===== src/rtl/mem_access_unit.sv =====
// Load/store unit between a request/response handshake and a doubleword-wide data memory.
// Partial stores use read-modify-write. Misaligned or out-of-range accesses answer with an error and never touch memory.
module mem_access_unit #(
    parameter int SIZE = 32
) (
    input  logic        clk,
    input  logic        reset,
    input  logic        req_valid,
    output logic        req_ready,
    input  logic        req_write,
    input  logic [1:0]  req_size,
    input  logic        req_signed,
    input  logic [63:0] req_addr,
    input  logic [63:0] req_wdata,
    output logic        rsp_valid,
    input  logic        rsp_ready,
    output logic [63:0] rsp_rdata,
    output logic        rsp_err,
    output logic [63:0] mem_address,
    output logic [63:0] mem_indata,
    output logic        mem_write,
    output logic        mem_read,
    input  logic [63:0] mem_outread
);

    typedef enum logic [1:0] {IDLE, RD, WR, RSP} state_t;

    state_t      state, next_state;
    logic        op_write, op_signed;
    logic [1:0]  op_size;
    logic [2:0]  op_offset;
    logic [63:0] op_wdata;
    logic        accept, req_misaligned, req_out_of_range, req_err;
    logic [5:0]  shift;
    logic [63:0] size_mask, lane_mask, lane_data, load_data, merged_data;

    function automatic logic [63:0] mask_for(input logic [1:0] sz);
        case (sz)
            2'b00:   return 64'h0000_0000_0000_00FF;
            2'b01:   return 64'h0000_0000_0000_FFFF;
            2'b10:   return 64'h0000_0000_FFFF_FFFF;
            default: return 64'hFFFF_FFFF_FFFF_FFFF;
        endcase
    endfunction

    // An access is aligned when the address bits below its size are all zero.
    always_comb begin
        req_misaligned = 1'b0;
        case (req_size)
            2'b01:   req_misaligned = req_addr[0];
            2'b10:   req_misaligned = |req_addr[1:0];
            2'b11:   req_misaligned = |req_addr[2:0];
            default: req_misaligned = 1'b0;
        endcase
    end

    assign req_out_of_range = req_addr[63:3] >= 61'(SIZE);
    assign req_err          = req_misaligned | req_out_of_range;
    assign accept           = req_valid & req_ready;

    assign shift       = {op_offset, 3'b000};
    assign size_mask   = mask_for(op_size);
    assign lane_mask   = size_mask << shift;
    assign lane_data   = (mem_outread >> shift) & size_mask;
    assign merged_data = (mem_outread & ~lane_mask) | ((op_wdata & size_mask) << shift);

    always_comb begin
        load_data = lane_data;
        if (op_signed) begin
            case (op_size)
                2'b00:   load_data = {{56{lane_data[7]}}, lane_data[7:0]};
                2'b01:   load_data = {{48{lane_data[15]}}, lane_data[15:0]};
                2'b10:   load_data = {{32{lane_data[31]}}, lane_data[31:0]};
                default: load_data = lane_data;
            endcase
        end
    end

    always_ff @(posedge clk or posedge reset) begin
        if (reset) state <= IDLE;
        else       state <= next_state;
    end

    // A partial store reads first, so it goes RD then WR. A doubleword store goes straight to WR.
    always_comb begin
        next_state = state;
        req_ready  = 1'b0;
        rsp_valid  = 1'b0;
        mem_read   = 1'b0;
        mem_write  = 1'b0;
        case (state)
            IDLE: begin
                req_ready = 1'b1;
                if (req_valid) begin
                    if (req_err)                                next_state = RSP;
                    else if (req_write && req_size == 2'b11)    next_state = WR;
                    else                                        next_state = RD;
                end
            end
            RD: begin
                mem_read   = 1'b1;
                next_state = op_write ? WR : RSP;
            end
            WR: begin
                mem_write  = 1'b1;
                next_state = RSP;
            end
            RSP: begin
                rsp_valid = 1'b1;
                if (rsp_ready) next_state = IDLE;
            end
            default: next_state = IDLE;
        endcase
    end

    // The memory address and write data are registers. They keep their last values while the unit is idle.
    always_ff @(posedge clk or posedge reset) begin
        if (reset) begin
            op_write    <= 1'b0;
            op_signed   <= 1'b0;
            op_size     <= 2'b00;
            op_offset   <= 3'b000;
            op_wdata    <= '0;
            rsp_err     <= 1'b0;
            rsp_rdata   <= '0;
            mem_address <= '0;
            mem_indata  <= '0;
        end else begin
            if (accept) begin
                op_write  <= req_write;
                op_signed <= req_signed;
                op_size   <= req_size;
                op_offset <= req_addr[2:0];
                op_wdata  <= req_wdata;
                rsp_err   <= req_err;
                rsp_rdata <= '0;
                if (!req_err) begin
                    mem_address <= {3'b000, req_addr[63:3]};
                    if (req_write && req_size == 2'b11) mem_indata <= req_wdata;
                end
            end
            if (state == RD) begin
                if (op_write) mem_indata <= merged_data;
                else          rsp_rdata  <= load_data;
            end
        end
    end

endmodule


===== config.mk =====
export PLATFORM = asap7
export DESIGN_NAME = mem_access_unit
export DESIGN_NICKNAME = d
export VERILOG_FILES = /design/src/rtl/mem_access_unit.sv
export SDC_FILE = /design/constraint.sdc
export NUM_CORES = 1
export LEC_CHECK = 0
export BUFFER_PORTS_ARGS = -buffer_cell BUFx2_ASAP7_75t_R
export CORE_ASPECT_RATIO = 0.5
export CORE_MARGIN = 1.5
export CORE_UTILIZATION = 35
export CORNER = WC
export CTS_BUF_LIST = BUFx4_ASAP7_75t_R
export DETAILED_ROUTE_END_ITERATION = 12
export GPL_ROUTABILITY_DRIVEN = 0
export GPL_TIMING_DRIVEN = 0
export PLACE_DENSITY = 0.61
export SLEW_MARGIN = 20
export SYNTH_ARGS = -nofsm -noshare
export SYNTH_HDL_FRONTEND = slang
export SYNTH_SLANG_ARGS = --single-unit

===== constraint.sdc =====
# times in ps, capacitances in fF
create_clock -name clk -period 3040 [get_ports clk]
set_input_delay 608 -clock clk [delete_from_list [all_inputs] [get_ports clk]]
set_output_delay 608 -clock clk [all_outputs]
set_load 0.5 [all_outputs]

======== Word level (Yosys, flattened, before mapping) ========
Cells that the tools add are included.
W data, S select, Z words.
storage, ports and cells
  flip-flop bits (word level) ............. 263
  input bits .............................. 200
  output and inout bits ................... 197
  logic and storage cells ................. 61
operators by class
  magnitude comparators ................... 1
  eq/ne operators ......................... 10
  shifts and indexed selects .............. 3
  muxes and demuxes ....................... 22
  bitwise gates (word level) .............. 8
  reduce and logical (&&, ||, !) cells .... 7
operators with widths
  operator               count
  $mux W64               9
  $pmux W64 S3           2
  $and A64 B64 Y64       3
  $shl A64 B6 Y64        2
  $not A64 Y64           1
  $or A64 B64 Y64        1
  $shr A64 B6 Y64        1
  $ge A61 B6 Y1 const B  1
  $eq A2 B2 Y1 const B   5
  $mux W2                4
  $pmux W2 S4            1
  $eq A2 B1 Y1 const B   3
  $mux W1                5
  $logic_not A2 Y1       2
  $ne A2 B2 Y1 const B   2
  $reduce_and A2 Y1      2
  $pmux W1 S3            1
  $reduce_or A3 Y1       1
  $reduce_or A2 Y1       1
  $and A1 B1 Y1          1
  $logic_and A1 B1 Y1    1
  $not A1 Y1             1
  $or A1 B1 Y1           1

======== Longest topological paths before layout ========
Gate-level depths: netlist (run 1).
  depth after elaboration ................. 8
  depth in mapped cells ................... 9
  gate-level depth less buffers ........... 6

======== Worst setup path after synthesis (run 1) ========
No wires, ideal clock.
  kind .................................... input to register
  start ................................... in req_addr[20]
  end ..................................... reg mem_address[0]
  setup time .............................. 34.4 ps
  arrival ................................. 982.3 ps
  data required time ...................... 3005.6 ps
  path slack .............................. 2023.3 ps
  stages on the path ...................... 8
  path buffers ............................ 3
  cell sequence ........................... OR4x1 > OR5x1 > NOR3x1 > AND3x1 > BUFx3 > BUFx3 > BUFx2 > OA21x2
on the way
  longest elaborated chain between the ends .. 4
ends and longest elaborated chain
  item                                line  text
  start, declared                     13    input logic [63:0] req_addr,
  $ge A61 B6 Y1                       57    assign req_out_of_range = req_addr[63:3] >= 61'(SIZE);
  $or A1 B1 Y1                        58    assign req_err = req_misaligned | req_out_of_range;
  $not A1 Y1 (no source line)         -
  $reduce_and A2 Y1 (no source line)  -
  end signal, assigned                138   mem_address <= {3'b000, req_addr[63:3]};
  end, declared                       19    output logic [63:0] mem_address,
Every way passes these cells.
A chain may end at the register's enable or synchronous reset.

======== Worst setup path in the final report (run 1) ========
  start ................................... reg state[0]
  end ..................................... out mem_read
on the way
  longest elaborated chain between the ends .. 2
ends and longest elaborated chain
  item                    line  text
  start, declared         28    state_t state, next_state;
  start signal, assigned  81    else state <= next_state;
  $eq A2 B1 Y1            91    case (state)
  $mux W1                 91
  end, declared           22    output logic mem_read,
Every way passes these cells.

==> results of run 1 <==
-- metal layers --
layer	up-vias	part of all wire (%)
M1	7447	-
M2	12100	32
M3	2260	46
M4	573	15
M5	19	7.1
M6	0	0.26
M7	-	0
-- cell usage in the layout (no fill, tap or decap) --
cell type,netlist,routed
BUFx2,152,545
INVx1,266,265
DFFASRHQNx1,263,263
TIEHIx1,1,263
OA21x2,189,189
AO21x1,169,169
NAND2x1,118,118
AND2x2,103,103
NOR2x1,97,97
OA211x2,80,80
AO32x1,69,69
BUFx4,0,65
AND3x1,60,60
OR2x2,59,59
AO221x1,35,35
AO22x1,29,29
AOI21x1,28,28
OR3x1,22,22
OAI21x1,21,21
AO211x2,19,19
OR4x1,14,14
AO222x2,14,14
INVx2,0,13
BUFx3,10,10
BUFx16f,0,9
AOI211x1,6,6
AOI22x1,3,3
OA22x2,3,3
TIELOx1,1,3
OR5x1,2,2
INVx3,0,2
NOR3x1,1,1
AND5x1,1,1
AO31x2,1,1
INVx4,0,1
-- power by group --
group	total, mW	leakage (nW)	internal (mW)	switching, mW
clock network	0.0624	119	0.0307	0.0315
registers	0.138	673	0.121	0.0165
logic	0.339	2140	0.163	0.174
total	0.540	2930	0.315	0.222
-- sequential cells by signal, indices dropped and copies added (netlist names), 2 cells and up --
name / flops
state: 2
mem_indata: 64
op_size: 2
rsp_rdata: 64
op_offset: 3
mem_address: 61
op_wdata: 64
-- worst max-delay path: cells and delay by family, from the launching register on --
kind / cells / cell delay [ps]
flops: 1 / 124
buf+inv: 2 / 76
simple gates: 1 / 54
-- worst max-delay path by stage --
stage | start | endpoint | slack, ps
after global placement | reset | mem_indata[26]$_DFF_PP0_ | 708
after detailed placement | req_addr[20] | mem_indata[37]$_DFF_PP0_ | 1941
after floorplan | reset | mem_address[0]$_DFFE_PP0P_ | 1153
after global routing | state[0]$_DFFE_PP0P_ | mem_read | 1995
final | state[0]$_DFFE_PP0P_ | mem_read | 2024
after CTS | state[0]$_DFFE_PP0P_ | mem_read | 2017
-- stage by stage --
step | setup WS [ps] | total power [mW] | hold slack (ps) | util (%) | cells
after CTS | 2017 | 0.532 | 85.7 | 43.6 | 2753
final | 2024 | 0.540 | 84.4 | 43.6 | 2753
after global placement | 708 | 0.470 | 85.3 | 42.0 | 2664
after detailed placement | 1941 | 0.470 | 85.8 | 42.4 | 2673
after global routing | 1995 | 0.552 | 89.0 | 43.6 | 2753
after floorplan | 1153 | 0.387 | 81.7 | - | 2100
-- final cells by class --
cell class	count	area [sq um]	share of cell area, %
Buffer	162	12.0	4.04
Clock buffer	65	6.63	2.24
Clock inverter	15	0.904	0.305
Inverter	266	11.7	3.94
Multi-Input combinational cell	1143	117	39.6
Sequential cell	263	99.7	33.7
Tap cell	171	4.99	1.68
Tie cell	266	11.6	3.93
Timing Repair Buffer	402	31.5	10.6
-- cells by family (layout without fill, tap and decap cells) --
kind of cell / Yosys count / count (layout) / synth area share [%]
buffers and inverters: 428 / 910 / 9.81
AOI/OAI and AO/OA: 666 / 666 / 31.2
DFF: 263 / 263 / 41.4
other: 2 / 266 / 0.0364
and+or+nand+nor: 477 / 477 / 17.5
==> impl_metrics.csv, run 1 <==
group,metric,value,unit
die,initial_core_util,35.4,%
synth,synth_cells,1836,
die,dieWidth,40.1,um
routing,wirelength,9.56,mm
cts,postCtsSetupBuffers,0,
outcome,status,"complete, no violations",
critical_path,cp-start-kind,"flop",
critical_path,rr_worst_depth,8,
cts,cts_tree,"built",
grt,grt_first_pass_wirelength,13.0,mm
sta,tns,0,ps
critical_path,worstPathCellList,"INVx1 -> AND2x2 -> BUFx2",
grt,busiest_layer,"M2",
routing,wl_per_cell,3.47,um
place,dp_hpwl,7.74,mm
synth,synth.top_cell.area_share,41.4,%
sta,maxSlewViolCount,0,
synth,synth_flop_cell,"DFFASRHQNx1",
grt,grt_max_degree,34,
die,rows,68,
cts,clkSinkCount,263,
critical_path,reg2reg_slack,2424,ps
synth,synth.avg_cell_area,0.131,sq um
grt,m4_usage,5.79,%
die,io_pins,397,
routing,drc,0,
routing,drt-m2-wl,3.02,mm
cts,clockRootBuffer,"BUFx4",
cts,cts-resized-gates,0,
critical_path,critical_path_class,"flop to primary output",
sta,hold_viol_final,0,
min_path,min_from,"rsp_err$_DFFE_PP0P_",
routing,via_per_inst,8.14,
grt,grt_overflow,0,
place,portBuffers,393,
synth,synth.largest_area_cell,"DFFASRHQNx1",
critical_path,crit_arrival,408,ps
power,powerDensity,1820,nW/um^2
layout,syn2layout_area_growth,23.1,%
sta,setup_viol_count_final,0,
synth,ys_async_sr_fraction,100,%
die,fp.dieH,21.5,um
grt,use_m3,25.3,%
synth,yosysUniqueCellTypes,30,
place,placed_area,289,sq um
critical_path,reg2reg_to,"mem_indata[22]$_DFF_PP0_",
sta,rsz0062_at_grt,"no",
cts,insertion_delay,153,ps
layout,antenna_cells,0,
sta,period_share,33.4,%
critical_path,critPathCaptureType,"primary output",
cts,numCtsBuffers,46,
critical_path,reg2reg_from,"op_offset[0]$_DFFE_PP0P_",
synth,ys_seq_elements,263,
synth,synthTopCellsByArea,"DFFASRHQNx1, OA21x2, AO21x1, INVx1, BUFx2",
routing,vias,22400,
synth,yosysSeqAreaShare,41.4,%
min_path,whs_path_depth,1,
critical_path,cp.required,2432,ps
die,die_area,863,sq um
critical_path,slowest_delay,124,ps
sta,min_period,1016,ps
layout,final_layout_size_suffix_gt1_share,43.1,%
synth,yosysMostFrequentCell,"INVx1",
cts,clock_path_buffers,3,
routing,ant_nets,0,
cts,postCtsHoldBufs,0,
power,ir_drop,0.583,mV
min_path,worst_hold_path_type,"flop to flop",
critical_path,crit_fanout,10,
layout,design_area,296,sq um
grt,grt_pass1_vias,19100,
layout,nNetsFinal,2750,
sta,relSlewSlack,51.3,%
synth,yosysWarningCount,1,
job,drv_cap,0,
routing,wl_m3,4.43,mm
routing,dr_wl_m4,1.41,mm
critical_path,slowest_stage,"DFFASRHQNx1",
sta,final.setup_skew,14.0,ps
die,coreArea,680,sq um
synth,yosys-top-cells-count,"INVx1, DFFASRHQNx1, OA21x2, AO21x1, BUFx2",
grt,use_m2,26.5,%
routing,drt_pre_antenna_iters,4,
layout,fillers,3671,
sta,worst_pin_slew,156,ps
min_path,worstHoldEndpoint,"rsp_err$_DFFE_PP0P_",
sta,fmax,0.984,GHz
synth,synth_area,241,sq um
cts,clk_pin_slew,29,ps
grt,grt_use_total,12.7,%
routing,first_iter_violations,659,
power,p_leak,2930,nW
cts,htree_levels,2,
No activity file was read; power rests on OpenSTA's default activity.
==> run 2: changes to the inputs <==
--- a/config.mk
+++ b/config.mk
@@ -5,6 +5,7 @@
 export SDC_FILE = /design/constraint.sdc
 export NUM_CORES = 1
 export LEC_CHECK = 0
+export ABC_AREA = 1
 export BUFFER_PORTS_ARGS = -buffer_cell BUFx2_ASAP7_75t_R
 export CORE_ASPECT_RATIO = 0.5
 export CORE_MARGIN = 1.5
@@ -14,7 +15,7 @@
 export DETAILED_ROUTE_END_ITERATION = 12
 export GPL_ROUTABILITY_DRIVEN = 0
 export GPL_TIMING_DRIVEN = 0
-export PLACE_DENSITY = 0.61
+export PLACE_DENSITY = 0.62
 export SLEW_MARGIN = 20
 export SYNTH_ARGS = -nofsm -noshare
 export SYNTH_HDL_FRONTEND = slang
==> constraint.sdc (replaced) <==
# times in ps, capacitances in fF
create_clock -name clk -period 840 [get_ports clk]
set_input_delay 168 -clock clk [delete_from_list [all_inputs] [get_ports clk]]
set_output_delay 168 -clock clk [all_outputs]
set_load 0.5 [all_outputs]
==> impl_metrics.csv, run 2 <==
group,metric,value,unit
synth,synth.avg_cell_area,0.126,sq um
routing,drc,0,
sta,hold_viol_final,0,
sta,final.setup_skew,15.3,ps
sta,rsz0062_at_grt,"no",
die,io_pins,397,
layout,design_area,313,sq um
layout,syn2layout_area_growth,21.4,%
grt,grt_overflow,0,
critical_path,cp-start-kind,"flop",
synth,synth.largest_area_cell,"DFFASRHQNx1",
layout,antenna_cells,0,
sta,fmax,1.71,GHz
synth,yosys-top-cells-count,"INVx1, NAND2x1, DFFASRHQNx1, NOR2x1, AO21x1",
place,dp_hpwl,7.57,mm
power,powerDensity,6400,nW/um^2
cts,insertion_delay,154,ps
cts,clk_pin_slew,28,ps
die,coreArea,725,sq um
critical_path,reg2reg_slack,256,ps
grt,grt_first_pass_wirelength,12.7,mm
cts,cts_tree,"built",
sta,maxSlewViolCount,0,
critical_path,slowest_delay,87,ps
routing,drt-m2-wl,3.13,mm
critical_path,path_common_cell,"AOI21x1",
routing,ant_nets,0,
synth,yosysMostFrequentCell,"INVx1",
die,die_area,918,sq um
routing,wirelength,9.23,mm
layout,final_layout_size_suffix_gt1_share,30.4,%
cts,clockRootBuffer,"BUFx4",
grt,grt_use_total,11.7,%
critical_path,crit_arrival,705,ps
synth,ys_async_sr_fraction,100,%
synth,yosysSeqAreaShare,38.7,%
cts,postCtsHoldBufs,0,
sta,relSlewSlack,36.6,%
routing,drt_pre_antenna_iters,4,
synth,yosysUniqueCellTypes,35,
min_path,worst_hold_path_type,"input port to asynchronous set/reset pin",
layout,nNetsFinal,2960,
critical_path,critical_path_class,"flop to flop",
routing,via_per_inst,7.49,
sta,tns,0,ps
layout,regArea,99.7,sq um
die,rows,70,
layout,utilization,43.2,%
place,placed_area,305,sq um
routing,wl_per_cell,3.11,um
power,ir_drop,2.51,mV
routing,wl_m3,4.16,mm
cts,postCtsSetupBuffers,0,
synth,synthTopCellsByArea,"DFFASRHQNx1, AOI21x1, NAND2x1, NOR2x1, AO21x1",
synth,yosysWarningCount,1,
layout,top_regs,"mem_indata x64, op_wdata x64, rsp_rdata x64",
die,initial_core_util,35.6,%
layout,multi_input_area,133,sq um
sta,min_period,584,ps
die,fp.dieH,22.2,um
cts,clkSinkCount,263,
power,power,2.00,mW
cts,clock_path_buffers,3,
layout,mostFrequentLayoutCell,"BUFx2",
layout,fillers,3923,
synth,synth_cells,2049,
outcome,status,"complete, no violations",
critical_path,critPathCaptureType,"flop",
sta,worst_hold_slack,34.4,ps
layout,most-common-layout-cells,"BUFx2, INVx1, NAND2x1",
grt,grt_pass1_vias,19400,
cts,numCtsBuffers,46,
synth,synth.top_cell.area_share,38.7,%
grt,grt_max_degree,45,
routing,first_iter_violations,491,
sta,worst_pin_slew,203,ps
critical_path,crit_fanout,9,
job,drv_cap,0,
cts,cts-resized-gates,0,
routing,dr_wl_m4,1.11,mm
sta,period_share,69.6,%
critical_path,cp.required,961,ps
synth,synth_flop_cell,"DFFASRHQNx1",
routing,vias,22200,
synth,ys_seq_elements,263,
critical_path,worstPathCellList,"BUFx3 -> NAND2x1 -> INVx1 -> NOR2x1 -> AOI21x1 -> AND2x2 -> OR3x1 -> AOI21x1 -> AOI21x1 -> NAND2x1",
synth,synth_area,258,sq um
critical_path,slowest_stage,"DFFASRHQNx1",
power,p_leak,3090,nW
sta,setup_viol_count_final,0,
cts,htree_levels,2,
place,portBuffers,393,
die,dieWidth,41.4,um
==> run 2: final timing paths <==
check | to | start | cells after the start
min | mem_address[54]$_DFFE_PP0P_ | reset | 2
max | mem_indata[29]$_DFF_PP0_ | op_size[0]$_DFFE_PP0P_ | 10
max reg2reg | mem_indata[29]$_DFF_PP0_ | op_size[0]$_DFFE_PP0P_ | 10
max in group asynchronous | mem_address[9]$_DFFE_PP0P_ | reset | 6
min reg2reg | rsp_rdata[25]$_DFF_PP0_ | rsp_rdata[25]$_DFF_PP0_ | 1
min in group clk | mem_indata[2]$_DFF_PP0_ | req_wdata[2] | 3
==> run 2: cells by family after synthesis <==
kind of cell | count (synthesis) | share of synthesized area, %
compound gates | 672 | 28.0
simple gates | 682 | 23.5
flops | 263 | 38.7
other cells | 2 | 0.0339
buf+inv | 430 | 9.84
==> run 2: worst max-delay path, delay by kind of cell (launching register included) <==
family                 cells  cell delay (ps)
AND/OR/NAND/NOR            5              231
flip-flops                 1               87
AO/OA/AOI/OAI              3              101
buffers and inverters      2              127
==> run 2: final cells by class <==
type / count / area share, %
inverter: 272 / 3.86
tap: 176 / 1.64
sequential: 263 / 31.9
multi-input combinational: 1354 / 42.4
tie: 266 / 3.72
buffer: 158 / 4.27
clock inverter: 8 / 0.163
timing repair buffer: 399 / 9.85
clock buffer: 69 / 2.25
==> run 2: report_power, final <==
| part | leakage, nW | internal, mW | switching (mW) |
|---|---|---|---|
| registers | 654 | 0.433 | 0.0673 |
| logic | 2310 | 0.533 | 0.743 |
| clock network | 121 | 0.116 | 0.108 |
==> run 2: routing by layer <==
layer,track usage (%),share of wire [%]
M3,22.6,45
M4,4.12,12
M6,0.0997,0.098
M2,25.2,34
M5,5.53,8.9
M7,0,0
==> run 2: through the flow <==
| stage | cells | setup WS (ps) |
|---|---|---|
| floorplan | 2313 | 46.3 |
| global placement | 2882 | -240 |
| detailed placement | 2888 | 189 |
| CTS | 2965 | 276 |
| global route | 2965 | 255 |
| finish | 2965 | 256 |
==> run 3: changes to the inputs <==
--- a/config.mk
+++ b/config.mk
@@ -15,7 +15,7 @@
 export DETAILED_ROUTE_END_ITERATION = 12
 export GPL_ROUTABILITY_DRIVEN = 0
 export GPL_TIMING_DRIVEN = 0
-export PLACE_DENSITY = 0.62
+export PLACE_DENSITY = 0.6
 export SLEW_MARGIN = 20
 export SYNTH_ARGS = -nofsm -noshare
 export SYNTH_HDL_FRONTEND = slang
==> constraint.sdc (replaced) <==
# times in ps, capacitances in fF
create_clock -name clk -period 600 [get_ports clk]
set_input_delay 120 -clock clk [delete_from_list [all_inputs] [get_ports clk]]
set_output_delay 120 -clock clk [all_outputs]
set_load 0.5 [all_outputs]
==> impl_metrics.csv, run 3 (synthesis gave the netlist of run 2 again) <==
group,metric,value,unit
power,p_comb_share,64.1,%
cts,numCtsBuffers,46,
power,power,2.80,mW
grt,grt_use_total,11.8,%
sta,worst_slack,9.04,ps
critical_path,crit_family,"compound AO/OA/AOI/OAI gates",
cts,cts_tree,"built",
layout,multi_input_area,133,sq um
cts,clockRootBuffer,"BUFx4",
layout,top_regs,"mem_indata x64, op_wdata x64, rsp_rdata x64",
cts,clock_path_buffers,3,
routing,dr_wl_m4,1.16,mm
place,portBuffers,393,
critical_path,crit_arrival,710,ps
routing,wl_m3,4.21,mm
sta,period_share,98.5,%
sta,worst_pin_slew,206,ps
critical_path,crit_buf_inv,3,
sta,hold_viol_final,0,
die,coreArea,725,sq um
layout,nNetsFinal,3037,
routing,via_per_inst,7.38,
critical_path,cp.required,719,ps
layout,fillers,4023,
cts,cts-resized-gates,0,
routing,ant_nets,0,
die,initial_core_util,35.6,%
layout,instances_no_fill,3044,
cts,htree_levels,2,
sta,final.setup_skew,14.6,ps
grt,grt_pass1_vias,20100,
power,switching_power,1.29,mW
critical_path,worstPathCellList,"BUFx3 -> INVx1 -> BUFx3 -> AO21x1 -> OAI22x1 -> NAND2x1 -> AOI21x1 -> AOI21x1 -> NAND2x1",
routing,first_iter_violations,388,
sta,worst_hold_slack,19.9,ps
grt,grt_max_degree,72,
cts,postCtsSetupBuffers,0,
cts,insertion_delay,154,ps
place,dp_cells,2886,
power,clkPwrFrac,10.9,%
routing,drt_pre_antenna_iters,6,
grt,grt_overflow,0,
job,drv_cap,0,
critical_path,critical_path_class,"flop to flop",
power,p_int,1.50,mW
place,place_ws,-3.26,ps
power,ir_drop,3.44,mV
layout,final_layout_size_suffix_gt1_share,32.4,%
layout,most-common-layout-cells,"BUFx2, INVx1, NAND2x1",
critical_path,critPathCaptureType,"flop",
layout,antenna_cells,0,
routing,drc,0,
sta,min_period,591,ps
sta,relSlewSlack,35.5,%
critical_path,slowest_stage,"DFFASRHQNx1",
routing,drt-m2-wl,3.13,mm
power,p_leak,3150,nW
die,io_pins,397,
die,die_area,918,sq um
place,dp_hpwl,7.57,mm
cts,clk_pin_slew,31,ps
cts,clkSinkCount,263,
layout,mostFrequentLayoutCell,"BUFx2",
die,fp.dieH,22.2,um
power,powerDensity,8800,nW/um^2
layout,regArea,99.7,sq um
routing,wl_per_cell,3.06,um
die,dieWidth,41.4,um
outcome,status,"complete, no violations",
grt,grt_first_pass_wirelength,12.9,mm
layout,syn2layout_area_growth,23.4,%
cts,postCtsHoldBufs,73,
min_path,worst_hold_path_type,"input port to flop",
power,seq_power_share,25.1,%
sta,rsz0062_at_grt,"no",
critical_path,cp-start-kind,"flop",
sta,setup_viol_count_final,0,
die,rows,70,
sta,maxSlewViolCount,0,
critical_path,slowest_delay,110,ps
routing,wirelength,9.31,mm
routing,vias,22500,
sta,fmax,1.69,GHz
power,swShare,46.2,%
critical_path,crit_fanout,10,
==> run 3: area by class of cell <==
cell class | count | share of cell area (%)
timing repair buffer | 476 | 11.4
inverter | 272 | 3.82
tie | 266 | 3.66
multi-input combinational | 1354 | 41.7
clock inverter | 19 | 0.367
buffer | 158 | 4.20
sequential | 263 | 31.3
clock buffer | 60 | 1.93
tap | 176 | 1.61
==> run 3: worst min-delay path, stage by stage <==
cell,delay (ps)
BUFx2,23
BUFx2,30
AOI21x1,16
NAND2x1,11
==> run 3: final timing paths <==
kind	from	endpoint	slack [ps]	cells after the start
max	op_size[1]$_DFFE_PP0P_	mem_indata[32]$_DFF_PP0_	9	9
min	req_wdata[19]	mem_indata[19]$_DFF_PP0_	20	4
max reg2reg	op_size[1]$_DFFE_PP0P_	mem_indata[32]$_DFF_PP0_	9	9
min reg2reg	rsp_rdata[29]$_DFF_PP0_	rsp_rdata[29]$_DFF_PP0_	82	1
max in group asynchronous	reset	mem_address[7]$_DFFE_PP0P_	283	7
min in group asynchronous	reset	mem_address[54]$_DFFE_PP0P_	40	4
==> run 3: power groups by stage <==
stage	combinational (mW)	sequential (mW)	clock [mW]
6_report	1.79	0.702	0.305
5_1_grt	1.85	0.709	0.326
4_1_cts	1.77	0.701	0.309
3_5_place_dp	1.76	0.709	0
3_3_place_gp	1.75	0.713	0
2_1_floorplan	1.36	0.691	0
==> run 3: stage by stage <==
stage               TNS (ps)  cell area (sq um)  util (%)
floorplan                  0                269         -
global placement      -34067                303      41.8
detailed placement     -33.6                305      42.1
CTS                        0                318      43.8
global route               0                318      43.9
finish                     0                318      43.9
==> run 3: layer usage <==
layer | GRT usage, % | vias up | share of wire [%]
M7 | 0 | - | 0
M5 | 5.47 | 4 | 8.7
M2 | 24.8 | 12200 | 34
M4 | 4.89 | 529 | 12
M3 | 23.0 | 1827 | 45
M1 | - | 7870 | -
M6 | 0 | 2 | 0.011
